### src/rtl/multdiv_pkg.sv
// Shared definitions for the multdiv unit: divider sequencer state encoding
// and default sizing.
package multdiv_pkg;

  localparam int WIDTH   = 32;
  localparam int TIMEOUT = 48;

  typedef enum logic [1:0] {
    IDLE   = 2'd0,
    LAUNCH = 2'd1,
    WAIT   = 2'd2,
    FIXUP  = 2'd3
  } state_t;

endpackage

### src/rtl/twos_neg.sv
// Conditional two's-complement negate: passes the input through, or returns
// its negation modulo 2^WIDTH when enabled.
module twos_neg #(
  parameter int WIDTH = multdiv_pkg::WIDTH
) (
  input  logic [WIDTH-1:0] i_in,
  input  logic             i_en,
  output logic [WIDTH-1:0] o_out
);

  assign o_out = i_en ? (~i_in + WIDTH'(1)) : i_in;

endmodule

### src/rtl/div_ctrl.sv
// Signed front-end for the unsigned iterative divider core: captures a
// request, feeds operand magnitudes to the core, waits for its ready flag
// (with a watchdog), then sign-corrects and returns a registered quotient.
module div_ctrl
  import multdiv_pkg::*;
#(
  parameter int WIDTH   = multdiv_pkg::WIDTH,
  parameter int TIMEOUT = multdiv_pkg::TIMEOUT
) (
  input  logic             clock,
  input  logic             reset_n,
  input  logic             ctrl_DIV,
  input  logic [WIDTH-1:0] data_operandA,
  input  logic [WIDTH-1:0] data_operandB,
  output logic [WIDTH-1:0] data_result,
  output logic             data_exception,
  output logic             data_resultRDY,
  output logic             busy,
  output logic [WIDTH-1:0] core_operandA,
  output logic [WIDTH-1:0] core_operandB,
  output logic             core_start,
  input  logic [WIDTH-1:0] core_result,
  input  logic             core_resultRDY
);

  localparam int CW = $clog2(TIMEOUT + 1);

  state_t           r_state, w_next;
  logic [WIDTH-1:0] r_mag_a, r_mag_b, r_quot, r_result;
  logic             r_sign_q, r_zero_b, r_timeout, r_exception, r_rdy;
  logic [CW-1:0]    r_wd_cnt, w_wd_inc;
  logic [WIDTH-1:0] w_mag_a, w_mag_b, w_fixed;
  logic             w_zero_b, w_accept, w_expire, w_deliver;

  // Magnitudes of the incoming operands and the sign-corrected quotient.
  twos_neg #(.WIDTH(WIDTH)) u_neg_a (
    .i_in (data_operandA),
    .i_en (data_operandA[WIDTH-1]),
    .o_out(w_mag_a)
  );

  twos_neg #(.WIDTH(WIDTH)) u_neg_b (
    .i_in (data_operandB),
    .i_en (data_operandB[WIDTH-1]),
    .o_out(w_mag_b)
  );

  twos_neg #(.WIDTH(WIDTH)) u_neg_q (
    .i_in (r_quot),
    .i_en (r_sign_q),
    .o_out(w_fixed)
  );

  assign w_zero_b       = (data_operandB == '0);
  assign w_wd_inc       = r_wd_cnt + CW'(1);
  assign busy           = (r_state != IDLE);
  assign core_start     = (r_state == LAUNCH);
  assign core_operandA  = r_mag_a;
  assign core_operandB  = r_mag_b;
  assign data_result    = r_result;
  assign data_exception = r_exception;
  assign data_resultRDY = r_rdy;

  // State register.
  always_ff @(posedge clock or negedge reset_n) begin
    // NOTE: sequential state uses non-blocking assignments so every register
    // samples pre-edge values, independent of block ordering.
    if (!reset_n) r_state <= IDLE;
    else          r_state <= w_next;
  end

  // Next-state decode plus one-cycle strobes for the datapath.
  always_comb begin
    // NOTE: every output of this block is defaulted first so no path can
    // leave one unassigned and infer a latch.
    w_next    = r_state;
    w_accept  = 1'b0;
    w_expire  = 1'b0;
    w_deliver = 1'b0;
    case (r_state)
      IDLE:   ;
      LAUNCH: w_next = WAIT;
      WAIT: begin
        // The core's ready flag is stale in the first WAIT cycle (count 0).
        if ((r_wd_cnt != '0) && core_resultRDY) begin
          w_accept = 1'b1;
          w_next   = FIXUP;
        end else if (w_wd_inc == CW'(TIMEOUT)) begin
          w_expire = 1'b1;
          w_next   = FIXUP;
        end
      end
      FIXUP: begin
        w_deliver = 1'b1;
        w_next    = IDLE;
      end
      default: w_next = IDLE;
    endcase
    // A new request always wins and silently aborts any operation in flight.
    if (ctrl_DIV) begin
      w_next    = w_zero_b ? FIXUP : LAUNCH;
      w_accept  = 1'b0;
      w_expire  = 1'b0;
      w_deliver = 1'b0;
    end
  end

  // Operand capture, watchdog, quotient capture and output registers.
  always_ff @(posedge clock or negedge reset_n) begin
    if (!reset_n) begin
      r_mag_a     <= '0;
      r_mag_b     <= '0;
      r_sign_q    <= 1'b0;
      r_zero_b    <= 1'b0;
      r_timeout   <= 1'b0;
      r_quot      <= '0;
      r_wd_cnt    <= '0;
      r_result    <= '0;
      r_exception <= 1'b0;
      r_rdy       <= 1'b0;
    end else begin
      r_rdy <= w_deliver;
      if (ctrl_DIV) begin
        r_sign_q  <= data_operandA[WIDTH-1] ^ data_operandB[WIDTH-1];
        r_mag_a   <= w_mag_a;
        r_mag_b   <= w_mag_b;
        r_zero_b  <= w_zero_b;
        r_timeout <= 1'b0;
      end
      if (r_state == LAUNCH)    r_wd_cnt <= '0;
      else if (r_state == WAIT) r_wd_cnt <= w_wd_inc;
      if (w_accept) r_quot    <= core_result;
      if (w_expire) r_timeout <= 1'b1;
      if (w_deliver) begin
        r_result    <= (r_zero_b | r_timeout) ? '0 : w_fixed;
        r_exception <= r_zero_b | r_timeout;
      end
    end
  end

endmodule

### config.mk
export PLATFORM = asap7
export DESIGN_NAME = div_ctrl
export DESIGN_NICKNAME = d
export VERILOG_FILES = /design/src/rtl/multdiv_pkg.sv /design/src/rtl/twos_neg.sv /design/src/rtl/div_ctrl.sv
export SDC_FILE = /design/constraint.sdc
export NUM_CORES = 1
export LEC_CHECK = 0
export ABC_AREA = 1
export BUFFER_PORTS_ARGS = -buffer_cell BUFx2_ASAP7_75t_R
export CAP_MARGIN = 5
export CORE_MARGIN = 0.5
export CORE_UTILIZATION = 53
export CORNER = BC
export CTS_CLUSTER_SIZE = 40
export DETAILED_ROUTE_END_ITERATION = 10
export PLACE_DENSITY = 0.79
export SYNTH_ARGS = -nofsm -noshare
export SYNTH_HDL_FRONTEND = slang
export SYNTH_HIERARCHICAL = 1
export SYNTH_MINIMUM_KEEP_SIZE = 0
export SYNTH_SLANG_ARGS = --single-unit
### constraint.sdc
# times in ps, capacitances in fF
create_clock -name clock -period 212 [get_ports clock]
set_input_delay 10.6 -clock clock [delete_from_list [all_inputs] [get_ports clock]]
set_output_delay 10.6 -clock clock [all_outputs]
set_load 2 [all_outputs]
### Word level (Yosys, flattened, before mapping)

Cells that the tools add are included.
W data, S select, Z words.

| storage, ports and cells | value |
|---|---|
| input bits | 100 |
| memories kept | 0 |
| bits in latches | 0 |
| output and inout bits | 100 |
| register bits | 141 |
| memory bits (read-only) | 0 |
| logic and storage cells | 55 |
| memory bits (writable) | 0 |

| cells by class | value |
|---|---|
| div/mod/pow operators | 0 |
| reductions and logical operators | 8 |
| bitwise logic cells | 5 |
| equal/unequal tests | 5 |
| multiplexer cells | 22 |
| $add $sub $neg | 4 |
| magnitude comparators | 0 |
| shifts and indexed selects | 0 |
| multipliers | 0 |

Operators by type and width:

| cell | number |
|---|---|
| $mux W32 | 4 |
| $add A32 B1 Y32 const B | 3 |
| $not A32 Y32 | 3 |
| $logic_not A32 Y1 | 1 |
| $mux W6 | 2 |
| $mux W1 | 11 |
| $mux W2 | 4 |
| $add A6 B1 Y6 const B | 1 |
| $eq A6 B6 Y1 const B | 1 |
| $pmux W2 S3 | 1 |
| $reduce_bool A2 Y1 | 3 |
| $reduce_bool A6 Y1 | 1 |
| $eq A2 B2 Y1 const B | 2 |
| $ne A4 B4 Y1 const B | 1 |
| $reduce_bool A4 Y1 | 1 |
| $eq A2 B1 Y1 const B | 1 |
| $reduce_and A2 Y1 | 1 |
| $logic_and A1 B1 Y1 | 1 |
| $or A1 B1 Y1 | 1 |
| $xor A1 B1 Y1 | 1 |

### Depth between registers and ports, before layout

Gate-level depths: netlist of run 1.

| depth | value |
|---|---|
| word-level depth | 7 |
| depth in mapped cells | 9 |
| mapped depth without buffers | 9 |

### Hierarchy

The synthesis of run 1 kept the hierarchy.

By module, submodules not included:

| module | seq. area each (µm²) | area an instance (µm²) | cells each | times used |
|---|---|---|---|---|
| div_ctrl | 53.450 | 94.391 | 614 | 1 |
| twos_neg | 0.000 | 20.033 | 192 | 3 |

### Worst setup path before layout of run 1

OpenSTA, ideal clock, no wires.

| path | value |
|---|---|
| path kind | register to register |
| start | register r_quot[1] |
| end | register r_result[28], in the netlist data_result[28] |
| slack | 6.0 ps |
| setup time | 14.7 ps |
| data arrival time | 191.3 ps |
| clock period less this slack | 206.0 ps |
| stages on the path, launching flop included | 9 |
| required time | 197.3 ps |
| path buffers | 0 |
| cell sequence | DFFASRHQNx1 -> INVx1 -> NOR2x2 -> NAND2x2 -> OAI21x1 -> NAND2x2 -> NOR2x1 -> XOR2x2 -> AO22x2 |

| on the way | value |
|---|---|
| longest elaborated chain between the ends | 4 |

Ends and longest elaborated chain:

| item | RTL line | source |
|---|---|---|
| from (decl) | div_ctrl.sv:29 | `logic [WIDTH-1:0] r_mag_a, r_mag_b, r_quot, r_result;` |
| from (signal assigned) | div_ctrl.sv:132 | `if (w_accept) r_quot <= core_result;` |
| $not A32 Y32 | twos_neg.sv:11 | `assign o_out = i_en ? (~i_in + WIDTH'(1)) : i_in;` |
| $add A32 B1 Y32 | twos_neg.sv:11 |  |
| $mux W32 | twos_neg.sv:11 |  |
| via w_fixed[28] | div_ctrl.sv:32 | `logic [WIDTH-1:0] w_mag_a, w_mag_b, w_fixed;` |
| $mux W32 | div_ctrl.sv:135 | `r_result <= (r_zero_b \| r_timeout) ? '0 : w_fixed;` |
| to (signal assigned) | div_ctrl.sv:135 |  |
| to (decl) | div_ctrl.sv:29 |  |

The timed path passes the listed nets, and every way through them passes these cells.
A chain may end at the register's enable or synchronous reset.

### Worst setup path after layout of run 1

| path | value |
|---|---|
| start | register r_state[1] |
| end | register r_quot[18] |

| on the way | value |
|---|---|
| longest elaborated chain between the ends | 3 |

Ends and longest elaborated chain:

| item | RTL line | source |
|---|---|---|
| from (decl) | div_ctrl.sv:28 | `state_t r_state, w_next;` |
| from (signal assigned) | div_ctrl.sv:69 | `else r_state <= w_next;` |
| $eq A2 B2 Y1 | div_ctrl.sv:80 | `case (r_state)` |
| $mux W1 | div_ctrl.sv:80 |  |
| $mux W1 | div_ctrl.sv:100 | `if (ctrl_DIV) begin` |

No other way between the ends.

==> summary.txt, run 1 <==
Setup path
  – Crit path max-delay cell type: DFFASRHQNx1
  – Crit path capture type: flop
  – Worst path cell trace: INVx2 -> AND3x1 -> BUFx6f -> NAND3x1 -> BUFx2 -> OAI21x1 -> BUFx2
  – Most used cell, CP: BUFx2
  – Crit path DAT: 255 ps
  – CP required: 260 ps
  – Critical Path Start Type: flop
  – Max incr delay on CP: 53 ps
  – Crit Path Class: reg -> reg
  – Max FO, Critical Path: 22

STA
  – Max Clock Freq: 4.83 GHz
  – Hold Slack: 2.52 ps
  – Setup slack after layout: 5.16 ps
  – RSZ-0062 raised after global routing: false
  – Final min period: 207 ps
  – Final clock skew: 3.41 ps
  – Final setup fails: 0
  – Actual slew at the worst max-slew pin: 183 ps
  – Endpoints failing hold: 0
  – Setup_tns: 0 ps
  – Normalized max-slew margin: 42.7%
  – Final Slew Violations: 0
  – Tcrit/Tclk final: 97.6%

Synthesis
  – Flops & latches, synth: 141
  – Compound-cell area share of the yosys netlist: 18.0%
  – Simple-gate share of the synthesized area: 30.7%
  – Cell Area, Synth: 154 µm²
  – Post-synth top flop: DFFASRHQNx1
  – Mean Syn Cell Area: 0.130 µm²
  – Most common library cells after synthesis: NOR2x1, INVx1, DFFASRHQNx1
  – Cell count after synthesis: 1190
  – Most numerous cell in the Yosys netlist: NOR2x1
  – Synth top area share: 34.6%
  – Xor and xnor area share after synthesis: 8.23%
  – Sequential share of the synthesized area: 34.6%
  – Synth warn: 35
  – Library cells used by synthesis: 34
  – Largest family of logic cells by synthesized area: simple AND/OR/NAND/NOR gates
  – Fraction of the mapped netlist area in adder cells: 0%
  – Synth async-reset ratio: 100%
  – Top cells by area, synth: DFFASRHQNx1, NOR2x1, OAI21x1
  – Synth area leader: DFFASRHQNx1

Placement
  – Setup WS pre-CTS: -3.02 ps
  – IO Port Bufs: 199
  – HPWL reported at the end of detailed placement: 2480 µm
  – Routability congestion estimate: 0.558

Clock tree
  – CTS H-tree lvls: 4
  – Clock root cell: BUFx4
  – CTS Buf Count: 17
  – Max clock buf depth: 2
  – Reg clk slew, reported paths: 12 ps
  – Clock latency on the worst-skew pair: 63 ps
  – CTS sink count: 141
  – TritonCTS clock tree: done

Cells and area
  – Share of cells above drive strength 1: 37.7%
  – Fin util: 70.1%
  – Final #Nets: 1894
  – Number of diodes: 0
  – Filler cells: 1371
  – Area delta synth->final: 31.2%

Floorplan
  – Starting Density: 53.4%
  – Die ar.: 327 µm²
  – Ports: 200
  – Core area: 289 µm²
  – FP Rows: 63
  – Die width: 18.1 µm
  – Die Y: 18.1 µm

Detailed routing
  – Drc violations: 0
  – WL/cell: 1.81 µm
  – Drt first pass iters: 4
  – Initial DRC count: 240
  – Via density: 6.38
  – Via count: 12335
  – Antenna violation net count after detailed routing: 0
  – WL final: 3490 µm

Flow run
  – Max Cap Viol: 0

Global routing
  – Global-route wire length before repair: 5560 µm
  – GRT overflow: 0
  – Vias in the first global route: 11741
  – Largest net degree at the start of global routing: 70
  – GRT Util Overall: 13.2%

Power
  – PwrDens: 23000 nW/µm²
  – Leak: 105 nW
  – Maximum vdd ir drop: 7.74 mV

Hold path
  – Hold WC Path Type: in -> reg

Status
  – Outcome: completed
flip-flops by register name, summed over array words and instances, names as in the netlist:
register,flops
core_operandA,32
core_operandB,32
data_exception,1
data_result,32
data_resultRDY,1
r_quot,32
r_sign_q,1
r_state,2
r_timeout,1
r_wd_cnt,6
r_zero_b,1
area by class of cell:
type                       count  area (µm²)  area share [%]
sequential                   141        53.5            26.4
inverter                     207        9.26            4.57
multi-input combinational    797        88.0            43.4
timing repair buffer         489        36.7            18.1
tap                          126        3.67            1.81
clock inverter                 7       0.583           0.288
clock buffer                  24        4.83            2.38
tie                          141        6.17            3.04
logic make-up (layout without fill, tap and decap cells):
group / Yosys count / in the layout
other cells: 1 / 141
flops: 141 / 141
xor+xnor: 79 / 79
buf+inv: 251 / 727
simple gates: 470 / 470
compound gates: 248 / 248
metal layers:
metal	GRT usage [%]	routed length [µm]	up-vias
M7	0	0	-
M6	0	0	0
M5	2.98	101	0
M4	3.07	315	150
M3	29.1	1860	769
M2	29.1	1210	6663
M1	-	-	4753
worst max-delay path, delay by kind of cell, from the launching register on:
kind / cells / cell delay, ps
simple gates: 2 / 42
buf+inv: 4 / 79
compound gates: 1 / 5
flops: 1 / 53
placed cells by master, fill, tap and decap left out, types with 4 or more instances in the layout:
master | netlist | layout
INVx1 | 201 | 194
BUFx12 | 0 | 4
INVx2 | 5 | 12
NAND3x1 | 54 | 54
BUFx3 | 12 | 20
DFFASRHQNx1 | 141 | 141
NAND2x2 | 12 | 14
NOR3x1 | 10 | 10
AO21x1 | 75 | 75
NAND2x1 | 137 | 135
NOR2x1 | 225 | 224
AO22x2 | 29 | 29
BUFx10 | 0 | 16
NOR2x2 | 9 | 10
AND2x2 | 13 | 13
TIEHIx1 | 1 | 141
BUFx2 | 23 | 458
XNOR2x2 | 12 | 12
BUFx6f | 7 | 11
AOI21x1 | 32 | 32
XOR2x2 | 64 | 64
OAI21x1 | 103 | 103
INVx3 | 1 | 4
where the power goes:
group | switching [mW] | internal, mW | total (mW)
logic | 1.12 | 0.991 | 2.11
clock network | 0.426 | 0.653 | 1.08
registers | 0.181 | 1.30 | 1.48
total | 1.72 | 2.94 | 4.67
path summary, 6_finish.rpt:
kind                                   start           endpoint  slack, ps  cells past startpoint
max                               r_state[1]         r_quot[18]          5                      7
min                        data_operandA[31]   core_operandA[1]          3                      5
max reg2reg                       r_state[1]         r_quot[18]          5                      7
min reg2reg                       r_quot[12]         r_quot[12]         38                      1
max in group asynchronous            reset_n  core_operandA[16]        151                      6
min in group asynchronous            reset_n        r_wd_cnt[4]         12                      6
through the flow:
| step | cells | power (mW) | instance area (µm²) |
|---|---|---|---|
| 4_1_cts | 1920 | 4.60 | 201 |
| 3_5_place_dp | 1632 | 3.36 | 177 |
| 3_3_place_gp | 1632 | 3.33 | 177 |
| 6_report | 1932 | 4.67 | 203 |
| 2_1_floorplan | 1330 | 2.91 | 161 |
| 5_1_grt | 1932 | 4.80 | 203 |
what timing repair did:
| item | 4_1_cts | 5_1_grt |
|---|---|---|
| hold endpoints to repair | 206 | 6 |
| setup buffers | 1 | 7 |
| gates cloned | 0 | 0 |
| pin swaps | 1 | 3 |
| endpoints found under the setup margin | 3 | 18 |
| hold buffers | 256 | 5 |
| gates resized for setup | 1 | 9 |
Note: power is estimated with default switching activity, not from simulation.
==> inputs of run 2 (changes only) <==
- RECOVER_POWER: not set -> 50
==> run 2 against run 1 <==
Worst setup slack got worse by 0.19 ps. First-iteration DRC count is 11% lower. Global-route usage did not move. Largest cell class unchanged. Clock-buffer cell count stayed put. Largest power group unchanged. Combinational power about the same. Die area stayed put. Power about the same. Sequential cell count stayed put.
==> summary.txt, run 2 (synthesis results as in run 1) <==
Global routing
  – GRT overflow: 0 (unchanged)
  – Global-route wire length before repair: 5560 µm (unchanged)
  – GRT Util Overall: 13.2% (unchanged)
  – Largest net degree at the start of global routing: 70 (unchanged)
  – Vias in the first global route: 11741 (unchanged)

Cells and area
  – Final #Nets: 1894 (unchanged)
  – Share of cells above drive strength 1: 37.3% (-0.33 points)
  – Area delta synth->final: 30.9%
  – Fin util: 69.9% (-0.18 points)
  – Filler cells: 1378 (+0.51%)
  – Fin area: 202 µm² (-0.26%)
  – Most frequent cells in the layout: BUFx2, NOR2x1, INVx1
  – Multi-input logic area: 87.9 µm² (-0.20%)
  – Post-route insts no fill: 1932 (unchanged)
  – Register area: 53.5 µm² (unchanged)
  – Most common cell after layout, fill and taps aside: BUFx2
  – Number of diodes: 0 (unchanged)

Detailed routing
  – WL/cell: 1.80 µm (-0.20%)
  – Antenna violation net count after detailed routing: 0 (unchanged)
  – Initial DRC count: 213 (-11%)
  – Via density: 6.36 (-0.35%)
  – Drt first pass iters: 4 (unchanged)
  – Drc violations: 0 (unchanged)
  – Via count: 12292 (-0.35%)
  – WL final: 3480 µm (-0.20%)

Power
  – Leak: 104 nW (-0.56%)
  – Cell Int Power: 2.94 mW (about the same)
  – Net Sw Power: 1.72 mW (-0.16%)
  – Seq pwr share: 31.7% (about the same)
  – Final Power: 4.66 mW (about the same)
  – Clock share of power: 23.1% (about the same)
  – Maximum vdd ir drop: 7.74 mV (about the same)
  – PwrDens: 23100 nW/µm² (+0.18%)
  – Power share of the combinational group: 45.1% (about the same)
  – Switching share of total power: 36.9% (about the same)

Flow run
  – Max Cap Viol: 0 (unchanged)

STA
  – Tcrit/Tclk final: 97.7% (about the same)
  – RSZ-0062 raised after global routing: false
  – Final min period: 207 ps (+0.194 ps)
  – Setup slack after layout: 4.97 ps (-0.194 ps)
  – Final clock skew: 3.28 ps (-0.128 ps)
  – Endpoints failing hold: 0 (unchanged)
  – Final setup fails: 0 (unchanged)
  – Final Slew Violations: 0 (unchanged)
  – Max Clock Freq: 4.83 GHz (about the same)
  – Normalized max-slew margin: 40.7% (-2.1 points)
  – Actual slew at the worst max-slew pin: 190 ps (+6.57 ps)

Clock tree
  – Clock latency on the worst-skew pair: 63 ps (about the same)
  – CTS H-tree lvls: 4 (unchanged)
  – CTS Buf Count: 17 (unchanged)
  – Clock root cell: BUFx4
  – CTS sink count: 141 (unchanged)
  – Reg clk slew, reported paths: 11 ps (about the same)
  – TritonCTS clock tree: done
  – Max clock buf depth: 2 (unchanged)

Placement
  – Setup WS pre-CTS: -3.02 ps (unchanged)
  – Post-DP Area: 177 µm² (unchanged)
  – IO Port Bufs: 199 (unchanged)
  – HPWL reported at the end of detailed placement: 2480 µm (unchanged)
  – Routability congestion estimate: 0.558 (unchanged)
  – Inst Count DP: 1632 (unchanged)

Setup path
  – Most used cell, CP: BUFx2
  – Crit Path Class: reg -> reg
  – Max incr delay on CP: 53 ps (about the same)
  – Critical Path Start Type: flop
  – Crit path DAT: 255 ps (about the same)
  – CP required: 260 ps (about the same)
  – Worst path bufs/invs: 4 (unchanged)
  – Max FO, Critical Path: 22 (unchanged)
  – Crit path capture type: flop
  – Crit-path leading delay family: buffers and inverters
  – Worst path cell trace: INVx2 -> AND3x1 -> BUFx6f -> NAND3x1 -> BUFx2 -> OAI21x1 -> BUFx2
  – Crit path max-delay cell type: DFFASRHQNx1

Floorplan
  – Ports: 200 (unchanged)
  – Die width: 18.1 µm (unchanged)
  – Core area: 289 µm² (unchanged)
  – FP Rows: 63 (unchanged)
  – Die Y: 18.1 µm (unchanged)
  – Starting Density: 53.4% (unchanged)
  – Die ar.: 327 µm² (unchanged)

Hold path
  – Hold WC Path Type: in -> reg

Status
  – Outcome: completed
==> run 2: changes by cell type in the layout (fill, tap and decap cells not counted) <==
cell     before  now
BUFx6f       11    7
BUFx3        20   19
NOR2x1      224  226
NAND2x1     135  136
NAND2x2      14   13
NOR2x2       10    8
INVx2        12    9
BUFx2       458  463
INVx1       194  197
==> run 2: repair_timing <==
action,CTS,global route
hold buffers,256,5
hold endpoints to repair,206,6
pin swaps,1,3
setup endpoints to repair,3,18
setup buffers,1,7
gates cloned,0,0
gates resized for setup,1,9
==> run 2: area by class of cell <==
| class | instances | area share [%] |
|---|---|---|
| tap | 126 | 1.82 |
| inverter | 207 | 4.56 |
| multi-input combinational | 797 | 43.4 |
| clock inverter | 7 | 0.288 |
| sequential | 141 | 26.4 |
| clock buffer | 24 | 2.39 |
| tie | 141 | 3.05 |
| timing repair buffer | 489 | 18.0 |
==> run 2: through the flow <==
step	hold WS (ps)	TNS [ps]
after global routing	-0.932	0
final	1.62	0
after floorplan	-6.30	0
after global placement	22.2	0
after CTS	0.0628	0
after detailed placement	22.2	-3.95
==> run 2: layer usage <==
layer / share of wire [%] / global-route usage, % / routed length, µm
M7: 0 / 0 / 0
M6: 0 / 0 / 0
M5: 2.9 / 2.98 / 101
M4: 8.9 / 3.07 / 311
M3: 53 / 29.1 / 1860
M2: 35 / 29.1 / 1210
==> run 2: worst paths after layout <==
kind | cells after the start | slack [ps] | end | startpoint
max | 7 | 5 | r_quot[18] | r_state[1]
min reg2reg | 1 | 38 | r_quot[12] | r_quot[12]
max reg2reg | 7 | 5 | r_quot[18] | r_state[1]
min | 3 | 2 | r_sign_q | data_operandB[31]
min in group asynchronous | 6 | 27 | r_quot[4] | reset_n
max in group asynchronous | 6 | 132 | r_quot[23] | reset_n
==> run 2: worst register-to-register path, delay by kind of cell, from the launching register on <==
kind	cells	stage delay (ps)
AOI/OAI and AO/OA	1	6
buffers and inverters	4	80
DFF	1	53
and+or+nand+nor	2	54
==> run 2: power by group through the flow <==
stage	clock network, mW	registers [mW]	logic, mW
4_1_cts	1.08	1.48	2.04
3_3_place_gp	0	1.49	1.84
6_report	1.08	1.48	2.10
5_1_grt	1.11	1.49	2.19
3_5_place_dp	0	1.49	1.86
2_1_floorplan	0	1.48	1.44
==> inputs of run 3 (changes only) <==
- CORE_ASPECT_RATIO: not set -> 1.4
==> run 3 against run 2 <==
Sequential power hardly changed. Power is 0.91% higher. Wire length is 6.1% higher. Critical endpoint is now data_result[28]. Fmax is 0.84% lower. Combinational power hardly changed. Critical path type unchanged. Largest power group unchanged. Global-route usage is 0.70 points higher.
==> summary.txt, run 3 (synthesis results as in run 1) <==
Power
  – Power share of the combinational group: 44.3% (-0.8 points)
  – Seq pwr share: 31.6% (about the same)
  – Cell Int Power: 2.98 mW (+1.4%)
  – Final Power: 4.70 mW (+0.91%)
  – Clock share of power: 24.1% (+1.0 points)
  – Maximum vdd ir drop: 8.22 mV (+6.2%)
  – Switching share of total power: 36.6% (-0.33 points)
  – Leak: 106 nW (+1.4%)
  – Net Sw Power: 1.72 mW (about the same)
  – PwrDens: 23000 nW/µm² (-0.27%)

Setup path
  – Crit path capture type: flop
  – RR Endpoint: data_result[28]
  – CP required: 260 ps (about the same)
  – Max FO, Critical Path: 6 (-73%)
  – Critical Path Start Type: flop
  – FF-to-FF path depth: 9 (+2)
  – Setup slack, reg-to-reg: 3 ps (-2 ps)
  – Crit path DAT: 257 ps (+2 ps)
  – Reg-to-Reg Start: r_quot[4]
  – Crit Path Class: reg -> reg

Clock tree
  – Max clock buf depth: 2 (unchanged)
  – Reg clk slew, reported paths: 12 ps (about the same)
  – CTS H-tree lvls: 4 (unchanged)
  – Clock latency on the worst-skew pair: 64 ps (about the same)
  – Clock root cell: BUFx4
  – CTS sink count: 141 (unchanged)
  – TritonCTS clock tree: done
  – CTS Buf Count: 17 (unchanged)

Cells and area
  – Most frequent cells in the layout: BUFx2, NOR2x1, INVx1
  – Share of cells above drive strength 1: 38.0% (+0.73 points)
  – Most common cell after layout, fill and taps aside: BUFx2
  – Number of diodes: 0 (unchanged)
  – Final #Nets: 1911 (+0.90%)
  – Post-route insts no fill: 1972 (+2.1%)
  – Area delta synth->final: 32.4%

Detailed routing
  – Drc violations: 0 (unchanged)
  – DRT M2 WL: 1160 µm (-3.9%)
  – Drt first pass iters: 4 (unchanged)
  – Via density: 6.29 (-1.1%)
  – Via count: 12405 (+0.92%)
  – M3 wire length: 2120 µm (+14%)
  – WL final: 3690 µm (+6.1%)
  – Initial DRC count: 188 (-12%)
  – M4 Wirelength: 272 µm (-13%)
  – Antenna violation net count after detailed routing: 0 (unchanged)
  – WL/cell: 1.87 µm (+3.9%)

STA
  – Max Clock Freq: 4.79 GHz (-0.84%)
  – Actual slew at the worst max-slew pin: 132 ps (-57.6 ps)
  – Final setup fails: 0 (unchanged)
  – Endpoints failing hold: 0 (unchanged)
  – Final clock skew: 3.84 ps (+0.558 ps)
  – Normalized max-slew margin: 58.7% (+18 points)
  – Final Slew Violations: 0 (unchanged)
  – Tcrit/Tclk final: 98.5% (+0.83 points)
  – RSZ-0062 raised after global routing: false
  – Final min period: 209 ps (+1.76 ps)

Placement
  – Inst Count DP: 1660 (+1.7%)
  – Routability congestion estimate: 0.601 (+7.7%)
  – IO Port Bufs: 199 (unchanged)
  – HPWL reported at the end of detailed placement: 2610 µm (+5.6%)

Floorplan
  – Die ar.: 327 µm² (+0.15%)
  – Starting Density: 53.8% (+0.44 points)
  – Die Y: 21.2 µm (+17%)
  – Die width: 15.4 µm (-15%)
  – Ports: 200 (unchanged)
  – FP Rows: 74 (+17%)
  – Core area: 287 µm² (-0.81%)

Hold path
  – Worst hold start: data_operandA[1]
  – Hold path cells: 5 (+2)
  – Hold path endpoint: core_operandA[2]
  – Hold WC Path Type: in -> reg

Global routing
  – Largest net degree at the start of global routing: 69 (-1.4%)
  – Vias in the first global route: 12320 (+4.9%)
  – GRT Util Overall: 13.9% (+0.70 points)
  – Global-route wire length before repair: 5880 µm (+5.6%)
  – GRT overflow: 0 (unchanged)

Status
  – Outcome: completed

Flow run
  – Max Cap Viol: 0 (unchanged)
==> run 3: cell count changes in the layout (fill, tap and decap cells not counted), sizes merged <==
cell	change
INV	-2
BUF	+20
==> run 3: stage by stage <==
stage / area, µm² / setup slack, ps / util (%) / hold slack, ps / setup TNS (ps)
2_1_floorplan: 161 / 5.99 / - / -6.30 / 0
3_3_place_gp: 179 / -2.80 / 62.2 / 26.5 / -2.80
3_5_place_dp: 179 / -5.49 / 62.2 / 27.5 / -6.90
4_1_cts: 205 / 0.684 / 71.3 / 0.0169 / 0
5_1_grt: 205 / 0.0619 / 71.3 / -1.08 / 0
6_report: 205 / 3.21 / 71.3 / 2.08 / 0
==> run 3: area by class of cell <==
| type | instances | area [µm²] |
|---|---|---|
| inverter | 207 | 9.24 |
| clock inverter | 5 | 0.437 |
| tie | 141 | 6.17 |
| clock buffer | 27 | 5.37 |
| tap | 148 | 4.32 |
| fill | 1421 | 82.4 |
| sequential | 141 | 53.5 |
| timing repair buffer | 506 | 37.8 |
| multi-input combinational | 797 | 87.9 |
==> run 3: what timing repair did <==
item,CTS,global route
setup buffers,1,2
endpoints found under the hold margin,152,1
pin swaps,1,2
hold buffers,276,1
endpoints found under the setup margin,8,19
resized for setup,3,11
==> run 3: worst max path at each step <==
stage | end | cells past startpoint | slack [ps] | start
6_report | data_result[28] | 9 | 3 | r_quot[4]
5_1_grt | r_quot[19] | 7 | 0.06 | r_state[1]
4_1_cts | data_result[23] | 7 | 0.7 | r_quot[0]
3_5_place_dp | data_result[28] | 8 | -5 | r_quot[4]
3_3_place_gp | data_result[28] | 8 | -3 | r_quot[4]
2_1_floorplan | data_result[28] | 8 | 6 | r_quot[1]
==> run 3: power by group through the flow <==
stage	combinational [mW]	clock, mW	sequential [mW]
floorplan	1.44	0	1.48
global placement	1.86	0	1.49
detailed placement	1.87	0	1.50
CTS	2.06	1.14	1.48
global route	2.16	1.17	1.50
finish	2.08	1.13	1.49
==> run 3: worst max-delay path, stage by stage, from the launching register on <==
cell and delay (ps):
DFFASRHQNx1 48, INVx2 16, NOR2x1 17, NAND2x1 18, OAI21x1 10, BUFx6f 17
NAND2x2 11, NOR2x1 12, XOR2x2 25, AO22x2 15
==> run 3: routing by layer <==
metal	global-route usage (%)	part of all wire, %	vias to the layer above
M7	0	0	-
M6	0	0	0
M5	4.43	3.8	0
M4	3.09	7.4	160
M3	33.0	57	742
M2	26.6	32	6715
M1	-	-	4788
